$ cat config.mk
export PLATFORM = ihp-sg13g2
export DESIGN_NAME = uart_tx_flat
export DESIGN_NICKNAME = d
export VERILOG_FILES = /design/src/rtl/uart_tx_if.sv /design/src/rtl/uart_tx.sv /design/src/flat_wrapper.sv
export SDC_FILE = /design/constraint.sdc
export NUM_CORES = 1
export LEC_CHECK = 0
export BUFFER_PORTS_ARGS = -buffer_cell sg13g2_buf_2
export CAP_MARGIN = 5
export CORE_MARGIN = 25
export CORE_UTILIZATION = 52
export DETAILED_ROUTE_END_ITERATION = 8
export GPL_TIMING_DRIVEN = 0
export PLACE_DENSITY = 0.86
export SETUP_SLACK_MARGIN = 0.4
export SLEW_MARGIN = 0
export SYNTH_ARGS = -nofsm -noshare
export SYNTH_HDL_FRONTEND = slang
export SYNTH_SLANG_ARGS = --single-unit
$ cat constraint.sdc
create_clock -name i_clk -period 1.2 [get_ports i_clk]
set_input_delay 0.06 -clock i_clk [delete_from_list [all_inputs] [get_ports i_clk]]
set_output_delay 0.06 -clock i_clk [all_outputs]
set_load 0.05 [all_outputs]
$ cat src/rtl/uart_tx_if.sv
// Byte handshake between the core and the UART transmitter.
interface uart_tx_if;
    logic       tx_byte_vld;
    logic [7:0] tx_byte;
    logic       tx_byte_rdy;

    modport master (output tx_byte_vld, output tx_byte, input tx_byte_rdy);
    modport slave  (input tx_byte_vld, input tx_byte, output tx_byte_rdy);
endinterface

$ cat src/rtl/uart_tx.sv
// 8N1 UART transmitter, LSB first, with a one-entry holding register so that
// consecutive frames leave the line with no idle gap.
module uart_tx #(
    parameter int CLKS_PER_BIT = 868
) (
    input  logic       i_clk,
    input  logic       i_rst,
    uart_tx_if.slave   bus,
    output logic       o_tx,
    output logic       o_tx_active,
    output logic       o_tx_done
);

    localparam int CNT_W = (CLKS_PER_BIT > 1) ? $clog2(CLKS_PER_BIT) : 1;
    localparam logic [CNT_W-1:0] CNT_LAST = CNT_W'(CLKS_PER_BIT - 1);
    localparam logic [CNT_W-1:0] CNT_DONE = CNT_W'(CLKS_PER_BIT - 2);

    typedef enum logic [3:0] {
        IDLE  = 4'b0001,
        START = 4'b0010,
        DATA  = 4'b0100,
        STOP  = 4'b1000
    } state_e;

    state_e           state_q;
    logic [CNT_W-1:0] cnt_q;
    logic [2:0]       idx_q;
    logic             hold_full_q;
    logic             tx_q;
    logic             done_q;
    logic [7:0]       hold_q, hold_d;
    logic [7:0]       shift_q, shift_d;

    logic rdy;
    logic accept;
    logic bit_end;
    logic load_shift;

    assign rdy        = !hold_full_q && !i_rst;
    assign accept     = bus.tx_byte_vld && rdy;
    assign bit_end    = (cnt_q == CNT_LAST);
    assign load_shift = hold_full_q && ((state_q == IDLE) || ((state_q == STOP) && bit_end));

    assign hold_d  = accept ? bus.tx_byte : hold_q;
    assign shift_d = load_shift ? hold_q : shift_q;

    assign bus.tx_byte_rdy = rdy;
    assign o_tx            = tx_q;
    assign o_tx_done       = done_q;
    assign o_tx_active     = state_q inside {START, DATA, STOP};

    // Byte storage carries no reset; hold_full_q alone says whether hold_q is meaningful.
    always_ff @(posedge i_clk) begin
        hold_q  <= hold_d;
        shift_q <= shift_d;
    end

    always_ff @(posedge i_clk or posedge i_rst) begin
        if (i_rst) begin
            state_q     <= IDLE;
            cnt_q       <= '0;
            idx_q       <= '0;
            hold_full_q <= 1'b0;
            tx_q        <= 1'b1;
            done_q      <= 1'b0;
        end else begin
            done_q <= 1'b0;
            if (accept) begin
                hold_full_q <= 1'b1;
            end
            case (state_q)
                IDLE: begin
                    cnt_q <= '0;
                    idx_q <= '0;
                    tx_q  <= 1'b1;
                    if (hold_full_q) begin
                        hold_full_q <= 1'b0;
                        tx_q        <= 1'b0;
                        state_q     <= START;
                    end
                end
                START: begin
                    if (bit_end) begin
                        cnt_q   <= '0;
                        tx_q    <= shift_q[0];
                        state_q <= DATA;
                    end else begin
                        cnt_q <= cnt_q + CNT_W'(1);
                    end
                end
                DATA: begin
                    if (bit_end) begin
                        cnt_q <= '0;
                        if (idx_q == 3'd7) begin
                            idx_q   <= '0;
                            tx_q    <= 1'b1;
                            state_q <= STOP;
                        end else begin
                            idx_q <= idx_q + 3'd1;
                            tx_q  <= shift_q[idx_q + 3'd1];
                        end
                    end else begin
                        cnt_q <= cnt_q + CNT_W'(1);
                    end
                end
                STOP: begin
                    // Registered one clock early so the pulse covers the last stop clock.
                    if (cnt_q == CNT_DONE) begin
                        done_q <= 1'b1;
                    end
                    if (bit_end) begin
                        cnt_q <= '0;
                        if (hold_full_q) begin
                            hold_full_q <= 1'b0;
                            tx_q        <= 1'b0;
                            state_q     <= START;
                        end else begin
                            state_q <= IDLE;
                        end
                    end else begin
                        cnt_q <= cnt_q + CNT_W'(1);
                    end
                end
                default: begin
                    state_q <= IDLE;
                    cnt_q   <= '0;
                    idx_q   <= '0;
                    tx_q    <= 1'b1;
                end
            endcase
        end
    end

endmodule
$ cat src/flat_wrapper.sv
// flat-port wrapper written by rule: the top's interface ports become plain ports
module uart_tx_flat 
#(
    parameter int CLKS_PER_BIT = 868
)
  (i_clk, i_rst, o_tx, o_tx_active, o_tx_done, bus_tx_byte_vld, bus_tx_byte, bus_tx_byte_rdy);
  uart_tx_if bus_i ();
  input  logic i_clk;
  input  logic i_rst;
  output logic o_tx;
  output logic o_tx_active;
  output logic o_tx_done;
  input wire logic [$bits(bus_i.tx_byte_vld)-1:0] bus_tx_byte_vld;
  input wire logic [$bits(bus_i.tx_byte)-1:0] bus_tx_byte;
  output wire logic [$bits(bus_i.tx_byte_rdy)-1:0] bus_tx_byte_rdy;
  assign bus_i.tx_byte_vld = bus_tx_byte_vld;
  assign bus_i.tx_byte = bus_tx_byte;
  assign bus_tx_byte_rdy = bus_i.tx_byte_rdy;
  uart_tx #(.CLKS_PER_BIT(CLKS_PER_BIT)) u_core (.i_clk(i_clk), .i_rst(i_rst), .bus(bus_i), .o_tx(o_tx), .o_tx_active(o_tx_active), .o_tx_done(o_tx_done));
endmodule
==> metrics, run 1 <==
first-pass GRT wire length 9210 um; largest area contributor in the netlist dfrbpq_1; top cell type's share of synthesized area 56.3%; RSZ-0062 raised after global routing yes; synthesis-stage register bit count 36; gr ovfl total 0; Cells after Synth 165; Final nets about 250; commonest non-fill, non-tap cells in the layout buf_1, dfrbpq_1, mux2_1; GPL Wtd Cong 0.479; # setup viols final 0; clock skew between 0.006 and 0.007 ns; gr usage total 5.32%; Detailed Route WL 5840 um; endpoint class of the critical path register; Final Max Tran Viols 0; initial antenna violation count 0; switch share 14.5%; effective utilization at floorplan 54.0%; max-cap violations 0; synth warn 1; Psw 0.000336 W; port bufs 14; max-fanout violation count 0; Max-slew headroom 90.2%; share of cells above drive strength 1 between 20 and 30%; Seq pwr share 71.3%; post-route cell area 0.00415 mm^2; Die Y 128 um; CP Launch Type register; Via density 5.60; number of diodes 0; TritonCTS clock tree built; row count 20; TAP cells 0; Worst Setup Path Type reg -> reg; Leak 136 nW; minimum clock period between 1 and 1.5 ns; I/O pin cnt 15; Mapped Area 0.00314 mm^2; average size of a mapped cell 19.0 um^2; Hold Crit Class in -> reg; Final WS setup 0.0602 ns; drt first-iter violations 71; drt drc 0; Final Hold Fails 0; DR pass1 iterations 5; largest net degree at the start of global routing 9; Reg clk slew, reported paths 0.04 ns; top post-synthesis cells by area dfrbpq_1, mux2_1, nor2_1; CTS buffer count 9; commonest non-fill, non-tap cell in the layout buf_1; clock network power share 26.2%; post-DP HPWL 3700 um; wire length per cell 23.6 um; Fillers 245; Synth cell types 27; Clk Latency, worst-skew pair approximately 0.22 ns; deepest clock path buffer count 2; worst vdd ir about 8.4 mV; H-tree Lvls 3; post-layout util a little under three quarters; Clock Tree Root buf_4; vias in the first global route 1444; worst path required time around 1.3 ns; Seq/Total Area, Yosys around 56%; outcome finished clean; Pwr per Cell Area 561 mW/mm^2; Gate power share about 2.5%; pre-CTS WS -0.271 ns; ANT nets after route 0; Layout area overhead 32.2%; dominant synthesized flop cell dfrbpq_1; die footprint between 0.015 and 0.02 mm^2; via count of the routed design 1389; worst-path maximum fanout 8; Worst-Margin Slew 0.245 ns; final period utilization between 90 and 100%; width of the die 128 um; number of clock sinks 36; core area 0.00581 mm^2; internal power 0.00199 W; WP data arrival 1.24 ns; Fmax achieved 877 MHz; area post-placement 0.00348 mm^2
==> flip-flops by register name, indices dropped and copies added, names as in the netlist <==
name                flops
u_core.o_tx             1
u_core.state_q          4
u_core.hold_q           8
u_core.hold_full_q      1
u_core.cnt_q           10
u_core.shift_q          8
u_core.idx_q            3
u_core.o_tx_done        1
==> stage by stage <==
stage	cells	hold WS, ns	setup TNS [ns]	power (W)
after global placement	194	0.252	-1.17	0.00172
after global routing	248	0.00410	-0.00399	0.00241
after CTS	235	0.0157	0	0.00233
after detailed placement	198	0.255	-2.14	0.00173
after floorplan	180	0.187	0	0.00170
final	248	0.0273	0	0.00233
==> cell families (layout without fill, tap and decap cells) <==
family,after synthesis,in the layout,synth area share [%]
AOI/OAI and AO/OA,16,16,5.32
xor gates and xnor gates,11,11,5.09
buffers and inverters,10,78,1.85
DFF,36,36,56.3
muxes,20,20,12.2
other,1,16,0.231
and+or+nand+nor,71,71,19.0
==> Yosys cell counts (all sizes together), types with 2 or more instances <==
cell type,count
nand3,5
a21oi,4
o21ai,6
nand2b,5
nor2,22
nor3,7
and2,4
xnor2,6
a21o,4
xor2,5
buf,2
nor2b,5
nand4,2
nand2,15
inv,8
or2,4
mux2,19
dfrbpq,36
==> path summary, 6_finish.rpt <==
kind / depth (start not counted) / from / to / slack, ns
worst max register to register: 7 / u_core.cnt_q[9]$_DFF_PP0_ / u_core.shift_q[6]$_DFFE_PP_ / 0.06
max in group asynchronous: 4 / i_rst / u_core.o_tx$_DFFE_PP1P_ / 0.65
worst min register to register: 1 / u_core.cnt_q[0]$_DFF_PP0_ / u_core.cnt_q[0]$_DFF_PP0_ / 0.30
min in group asynchronous: 3 / i_rst / u_core.cnt_q[4]$_DFF_PP0_ / 0.23
worst min-delay path: 2 / bus_tx_byte[1] / u_core.hold_q[1]$_DFFE_PP_ / 0.03
worst max-delay path: 7 / u_core.cnt_q[9]$_DFF_PP0_ / u_core.shift_q[6]$_DFFE_PP_ / 0.06
==> routing by layer <==
layer,GRT usage [%],vias to the layer above,wire length (um)
Metal3,7.32,51,2250
Metal5,0,-,0
Metal2,14.7,609,3270
Metal4,0.145,0,319
Metal1,-,729,-
==> final cells by class <==
cell class,instances,area [um^2],share of cell area (%)
inverter,8,56.2,1.36
clock buffer,12,152,3.68
multi-input combinational,118,1410,33.9
timing repair buffer,52,582,14.0
sequential,36,1780,42.9
clock inverter,4,21.8,0.525
tie,16,116,2.80
buffer,2,30.8,0.744
==> power groups by stage <==
stage	registers, W	clock network (W)	logic, W
3_5_place_dp	0.00168	0	0.0000534
3_3_place_gp	0.00167	0	0.0000486
6_report	0.00166	0.000609	0.0000589
2_1_floorplan	0.00167	0	0.0000351
4_1_cts	0.00166	0.000621	0.0000542
5_1_grt	0.00166	0.000684	0.0000655
==> worst max-delay path, cell delays in order (launching register included) <==
cell      delay (ns)
dfrbpq_1        0.19
nor2b_2         0.11
and4_1          0.18
a221oi_1        0.08
buf_2           0.11
nor2_2          0.08
buf_8           0.11
mux2_1          0.16
==> repair_timing <==
item                       4_1_cts  5_1_grt
resized for setup               24        9
hold endpoints to repair         0        2
setup buffers                   21       11
setup endpoints to repair       29       38
pin swaps                       12        9
hold buffers                     0        2
Power figures use the tool's default switching activity.
==> run 2, diff against run 1 <==
--- a/config.mk
+++ b/config.mk
@@ -5,6 +5,7 @@
 export SDC_FILE = /design/constraint.sdc
 export NUM_CORES = 1
 export LEC_CHECK = 0
+export ABC_AREA = 1
 export BUFFER_PORTS_ARGS = -buffer_cell sg13g2_buf_2
 export CAP_MARGIN = 5
 export CORE_MARGIN = 25
==> metrics, run 2 <==
outcome finished clean; Psw 0.000404 W (+20%); synth warn 1 (unchanged); number of clock sinks 36 (unchanged); endpoint class of the critical path register; Final Max Tran Viols 0 (unchanged); worst vdd ir 16.6 mV (+97%); slowest stage delay, CP 0.21 ns (+0.02 ns); core area 0.00588 mm^2 (+1.3%); internal power 0.00212 W (+6.7%); drt first-iter violations 61 (-14%); Worst-Margin Slew 0.243 ns (-0.00177 ns); Leak 132 nW (-2.7%); Layout area overhead 32.0%; GPL Wtd Cong 0.498 (+3.9%); clock network power share 23.5% (-2.7 points); CP delay by family, top simple AND/OR/NAND/NOR gates; cell mode on critical path nand2_2; Metal3 wire len 2330 um (+3.4%); Cell Chain, Critical Path nand2_1 > nor2_2 > nand3_1 > buf_1 > nand2_2 > nand2_2 > o21ai_1; wire length per cell 19.4 um (-18%); Via density 5.34 (-4.7%); post-route cell area 0.00425 mm^2 (+2.5%); vias in the first global route 1589 (+10%); clock skew 0.00601 ns (-0.0000504 ns); max FFs per register 10 (unchanged); ANT nets after route 0 (unchanged); synthesis-stage register bit count 36 (unchanged); RSZ-0062 raised after global routing yes; via count of the routed design 1617 (+16%); top cell type's share of synthesized area 54.8% (-1.5 points); top flop regs u_core.cnt_q x10, u_core.hold_q x8, u_core.shift_q x8; Seq/Total Area, Yosys 54.8% (-1.5 points); worst-path maximum fanout 6 (-2); area post-placement 0.00360 mm^2 (+3.2%); number of diodes 0 (unchanged); Slowest-stage cell, CP dfrbpq_2; width of the die 129 um (+0.80%); Setup TNS Final 0 ns (unchanged); largest area contributor in the netlist dfrbpq_1; most frequent cell after synthesis nor2_1; Clock Tree Root buf_4; Metal4 routed WL 301 um (-5.6%); effective utilization at floorplan 54.8% (+0.75 points); average size of a mapped cell 15.0 um^2 (-21%); row count 20 (unchanged); gr ovfl total 0 (unchanged); non-filler cells, final 303 (+22%); WP data arrival 1.15 ns (-0.09 ns); Final WS setup 0.142 ns (+0.0822 ns); Mapped Area 0.00322 mm^2 (+2.7%); die footprint 0.0166 mm^2 (+1.6%); Fmax achieved 946 MHz (+7.8%); top post-synthesis cells by area dfrbpq_1, nor2_1, nand2_1; H-tree Lvls 3 (unchanged); final period utilization 88.1% (-6.9 points); max-cap violations 0 (unchanged); Gate power share 7.2% (+4.7 points); worst path required time 1.29 ns (about the same); switch share 16.0% (+1.5 points); drt drc 0 (unchanged); Pwr per Cell Area 595 mW/mm^2 (+6.0%); flop-to-flop setup slack 0.14 ns (+0.08 ns); Max-slew headroom 90.3% (about the same); Crit path buffers/inverters 1 (-1); max-fanout violation count 0 (unchanged); share of cells above drive strength 1 33.0% (+5.2 points); Final nets 309 (+22%); Reg with most FFs u_core.cnt_q; dominant synthesized flop cell dfrbpq_1; largest net degree at the start of global routing 9 (unchanged); Synth cell types 22 (-19%); pre-CTS WS -0.00967 ns (+0.261 ns); gr usage total 4.98% (-0.34 points); WL Metal2 3260 um (-0.40%); CTS buffer count 9 (unchanged); Final Hold Fails 0 (unchanged); # setup viols final 0 (unchanged); Worst Setup Path Type reg -> reg; CP Launch Type register; TritonCTS clock tree built; first-pass GRT wire length 9170 um (-0.39%); Seq pwr share 69.3% (-2.0 points); port bufs 14 (unchanged); Die Y 129 um (+0.80%); deepest clock path buffer count 2 (unchanged); commonest non-fill, non-tap cell in the layout buf_1; Cells after Synth 215 (+30%); Clk Latency, worst-skew pair 0.22 ns (about the same); Reg clk slew, reported paths 0.04 ns (about the same); Hold Crit Class in -> reg; hold slack 0.0130 ns (-0.0143 ns); post-DP HPWL 3780 um (+2.3%); commonest non-fill, non-tap cells in the layout buf_1, inv_1, nand2_1; initial antenna violation count 0 (unchanged); placed instance count 249 (+26%); minimum clock period 1.06 ns (-0.0822 ns); Detailed Route WL 5890 um (+0.79%); DR pass1 iterations 4 (-1); TAP cells 0 (unchanged); Commonest cells post-synth nor2_1, dfrbpq_1, nand2_1, inv_1, o21ai_1; I/O pin cnt 15 (unchanged)
-- run 2: cell types whose count changed after synthesis, sizes merged, moves of 5 or more --
cell / change
nand3: +7
xor2: -5
o21ai: +9
nor2: +18
inv: +22
nand2: +27
a21oi: +11
xnor2: -6
mux2: -18
-- run 2: power groups by stage --
stage               sequential (W)  combinational [W]  clock [W]
global route               0.00175           0.000201   0.000667
finish                     0.00175           0.000181   0.000595
CTS                        0.00175           0.000164   0.000613
floorplan                  0.00176           0.000122          0
detailed placement         0.00177           0.000161          0
global placement           0.00176           0.000150          0
-- run 2: layout make-up --
cell class	instances	area, um^2
Buffer	2	47.2
Clock buffer	12	152
Tie cell	16	116
Inverter	30	185
Fill cell	259	1630
Timing Repair Buffer	57	555
Multi-Input combinational cell	146	1380
Clock inverter	4	21.8
Sequential cell	36	1790
-- run 2: cell families after synthesis --
logic type / count (synthesis) / synth area share [%]
AND/OR/NAND/NOR: 115 / 29.2
flip-flops: 36 / 54.8
buffers and inverters: 32 / 6.43
AO/OA/AOI/OAI: 30 / 8.79
multiplexers: 1 / 0.564
other: 1 / 0.225
-- run 2: per-layer routing --
layer / part of all wire [%] / track usage, %
Metal5: 0 / 0
Metal4: 5.1 / 0
Metal2: 55 / 13.2
Metal3: 40 / 7.41
-- run 2: worst register-to-register path, stage delays in order, from the launching register on --
cell	delay, ns
dfrbpq_2	0.21
nand2_1	0.07
nor2_2	0.09
nand3_1	0.12
buf_1	0.10
nand2_2	0.08
nand2_2	0.13
o21ai_1	0.12
-- run 2: stage by stage --
stage	power, W	util (%)
3_5_place_dp	0.00193	61.2
2_1_floorplan	0.00188	-
5_1_grt	0.00262	72.3
6_report	0.00253	72.3
3_3_place_gp	0.00191	60.6
4_1_cts	0.00253	69.6
-- run 2: path summary, 6_finish.rpt --
check | end | cells after the start | from
setup / recovery | u_core.state_q[2]$_DFFE_PP0P_ | 7 | u_core.cnt_q[8]$_DFF_PP0_
min in group asynchronous | u_core.state_q[2]$_DFFE_PP0P_ | 3 | i_rst
setup reg to reg | u_core.state_q[2]$_DFFE_PP0P_ | 7 | u_core.cnt_q[8]$_DFF_PP0_
max in group asynchronous | u_core.idx_q[1]$_DFFE_PP0P_ | 4 | i_rst
hold reg to reg | u_core.shift_q[7]$_DFFE_PP_ | 2 | u_core.shift_q[7]$_DFFE_PP_
hold / removal | u_core.hold_q[6]$_DFFE_PP_ | 3 | bus_tx_byte[6]
-- run 2: repair_timing --
| action | CTS | global route |
|---|---|---|
| cloned | 0 | 0 |
| setup buffers | 27 | 10 |
| pin swaps | 22 | 17 |
| endpoints found under the setup margin | 34 | 37 |
| hold buffers | 0 | 1 |
| endpoints found under the hold margin | 0 | 1 |
| resized for setup | 23 | 17 |
==> run 3, diff against run 2 <==
--- a/config.mk
+++ b/config.mk
@@ -12,7 +12,8 @@
 export CORE_UTILIZATION = 52
 export DETAILED_ROUTE_END_ITERATION = 8
 export GPL_TIMING_DRIVEN = 0
-export PLACE_DENSITY = 0.86
+export MAX_ROUTING_LAYER = Metal4
+export PLACE_DENSITY_LB_ADDON = 0.3
 export SETUP_SLACK_MARGIN = 0.4
 export SLEW_MARGIN = 0
 export SYNTH_ARGS = -nofsm -noshare
==> metrics, run 3 (synthesis results as in run 2) <==
outcome finished clean; TAP cells 0 (unchanged); Final Max Tran Viols 0 (unchanged); worst vdd ir 6.78 mV (-59%); Final Hold Fails 0 (unchanged); Fmax achieved 940 MHz (-0.59%); Pwr per Cell Area 569 mW/mm^2 (-4.2%); Max-slew headroom 90.0% (-0.30 points); WP data arrival 1.15 ns (about the same); # setup viols final 0 (unchanged); commonest non-fill, non-tap cell in the layout buf_1; top flop regs u_core.cnt_q x10, u_core.hold_q x8, u_core.shift_q x8; overall power 0.00255 W (+0.95%); RSZ-0062 raised after global routing yes; deepest clock path buffer count 2 (unchanged); number of diodes 0 (unchanged); final period utilization 88.7% (+0.53 points); hold slack 0.0283 ns (+0.0153 ns); max-fanout violation count 0 (unchanged); wire length per cell 19.5 um (+0.22%); vias in the first global route 1603 (+0.88%); Leak 123 nW (-7.3%); first-pass GRT wire length 9450 um (+3.1%); CTS buffer count 9 (unchanged); effective utilization at floorplan 54.8% (unchanged); gr usage total 7.37% (+2.4 points); max-cap violations 0 (unchanged); Worst-Margin Slew 0.251 ns (+0.00752 ns); I/O pin cnt 15 (unchanged); width of the die 129 um (unchanged); H-tree Lvls 3 (unchanged); max FFs per register 10 (unchanged); GPL Wtd Cong 0.588 (+18%); clock skew 0.00666 ns (+0.000647 ns); TritonCTS clock tree built; Final nets 322 (+4.2%); Reg with most FFs u_core.cnt_q; minimum clock period 1.06 ns (+0.00631 ns); Layout area overhead 39.2%; Clk Latency, worst-skew pair 0.23 ns (about the same); number of clock sinks 36 (unchanged); worst-path maximum fanout 6 (unchanged); Detailed Route WL 6150 um (+4.5%); endpoint class of the critical path register; non-filler cells, final 316 (+4.3%); drt first-iter violations 67 (+9.8%); Hold Crit Class in -> reg; initial antenna violation count 0 (unchanged); Worst Setup Path Type reg -> reg; CP Launch Type register; share of cells above drive strength 1 35.1% (+2.1 points); via count of the routed design 1643 (+1.6%); gr ovfl total 0 (unchanged); worst path required time 1.29 ns (about the same); Via density 5.20 (-2.6%); Clock Tree Root buf_4; Reg clk slew, reported paths 0.04 ns (about the same); Critical Path Source u_core.cnt_q[2]$_DFF_PP0_; core area 0.00588 mm^2 (unchanged); Die Y 129 um (unchanged); drt drc 0 (unchanged); ANT nets after route 0 (unchanged); Final WS setup 0.136 ns (-0.00631 ns); largest net degree at the start of global routing 9 (unchanged); DR pass1 iterations 4 (unchanged); pre-CTS WS 0.00997 ns (+0.0196 ns); commonest non-fill, non-tap cells in the layout buf_1, nand2_1, inv_1, nor2_1, dfrbpq_1; placed instance count 249 (unchanged); die footprint 0.0166 mm^2 (unchanged); row count 20 (unchanged); post-DP HPWL 3760 um (-0.58%); Hold Crit Start bus_tx_byte[0]; critical register-to-register path startpoint u_core.cnt_q[2]$_DFF_PP0_; port bufs 14 (unchanged)
run 3: where the power goes:
group          internal, W  switching [W]
sequential         0.00172      0.0000263
clock             0.000313       0.000300
combinational    0.0000941      0.0000938
total              0.00213       0.000420
run 3: what timing repair did:
action / in CTS / in global routing
endpoints found under the setup margin: 34 / 37
pin swaps: 22 / 16
hold buffers: 2 / 5
setup buffers: 36 / 8
cloned: 0 / 0
resized for setup: 35 / 20
hold endpoints to repair: 2 / 5
run 3: cell type report:
class | instances | area, um^2
multi-input combinational | 146 | 1420
buffer | 2 | 47.2
sequential | 36 | 1790
inverter | 30 | 196
fill | 245 | 1400
timing repair buffer | 70 | 740
clock inverter | 4 | 21.8
tie | 16 | 116
clock buffer | 12 | 152
run 3: worst paths after layout:
check	to	slack, ns	cells past startpoint
max	u_core.state_q[2]$_DFFE_PP0P_	0.14	8
min	u_core.hold_q[0]$_DFFE_PP_	0.03	2
max reg2reg	u_core.state_q[2]$_DFFE_PP0P_	0.14	8
min reg2reg	u_core.shift_q[1]$_DFFE_PP_	0.29	2
max in group asynchronous	u_core.cnt_q[2]$_DFF_PP0_	0.64	4
min in group asynchronous	u_core.state_q[0]$_DFFE_PP1P_	0.23	3
run 3: layer usage:
metal	up-vias	global-route usage, %	routed length [um]
Metal1	892	-	-
Metal2	709	13.9	3370
Metal3	42	8.03	2590
Metal4	0	0	195
Metal5	-	-	0
run 3: stage by stage:
step | utilization, % | instance area [um^2] | TNS (ns)
after floorplan | - | 3430 | -0.179
after global routing | 76.2 | 4480 | 0
final | 76.2 | 4480 | 0
after global placement | 60.6 | 3560 | 0
after CTS | 72.3 | 4250 | 0
after detailed placement | 61.2 | 3600 | 0
run 3: critical path, stage by stage, from the launching register on:
cell      delay (ns)
dfrbpq_2        0.20
inv_4           0.03
nand2_2         0.04
nor2_2          0.08
nand3_1         0.13
buf_1           0.10
nand2_2         0.07
nand2_2         0.12
o21ai_1         0.13
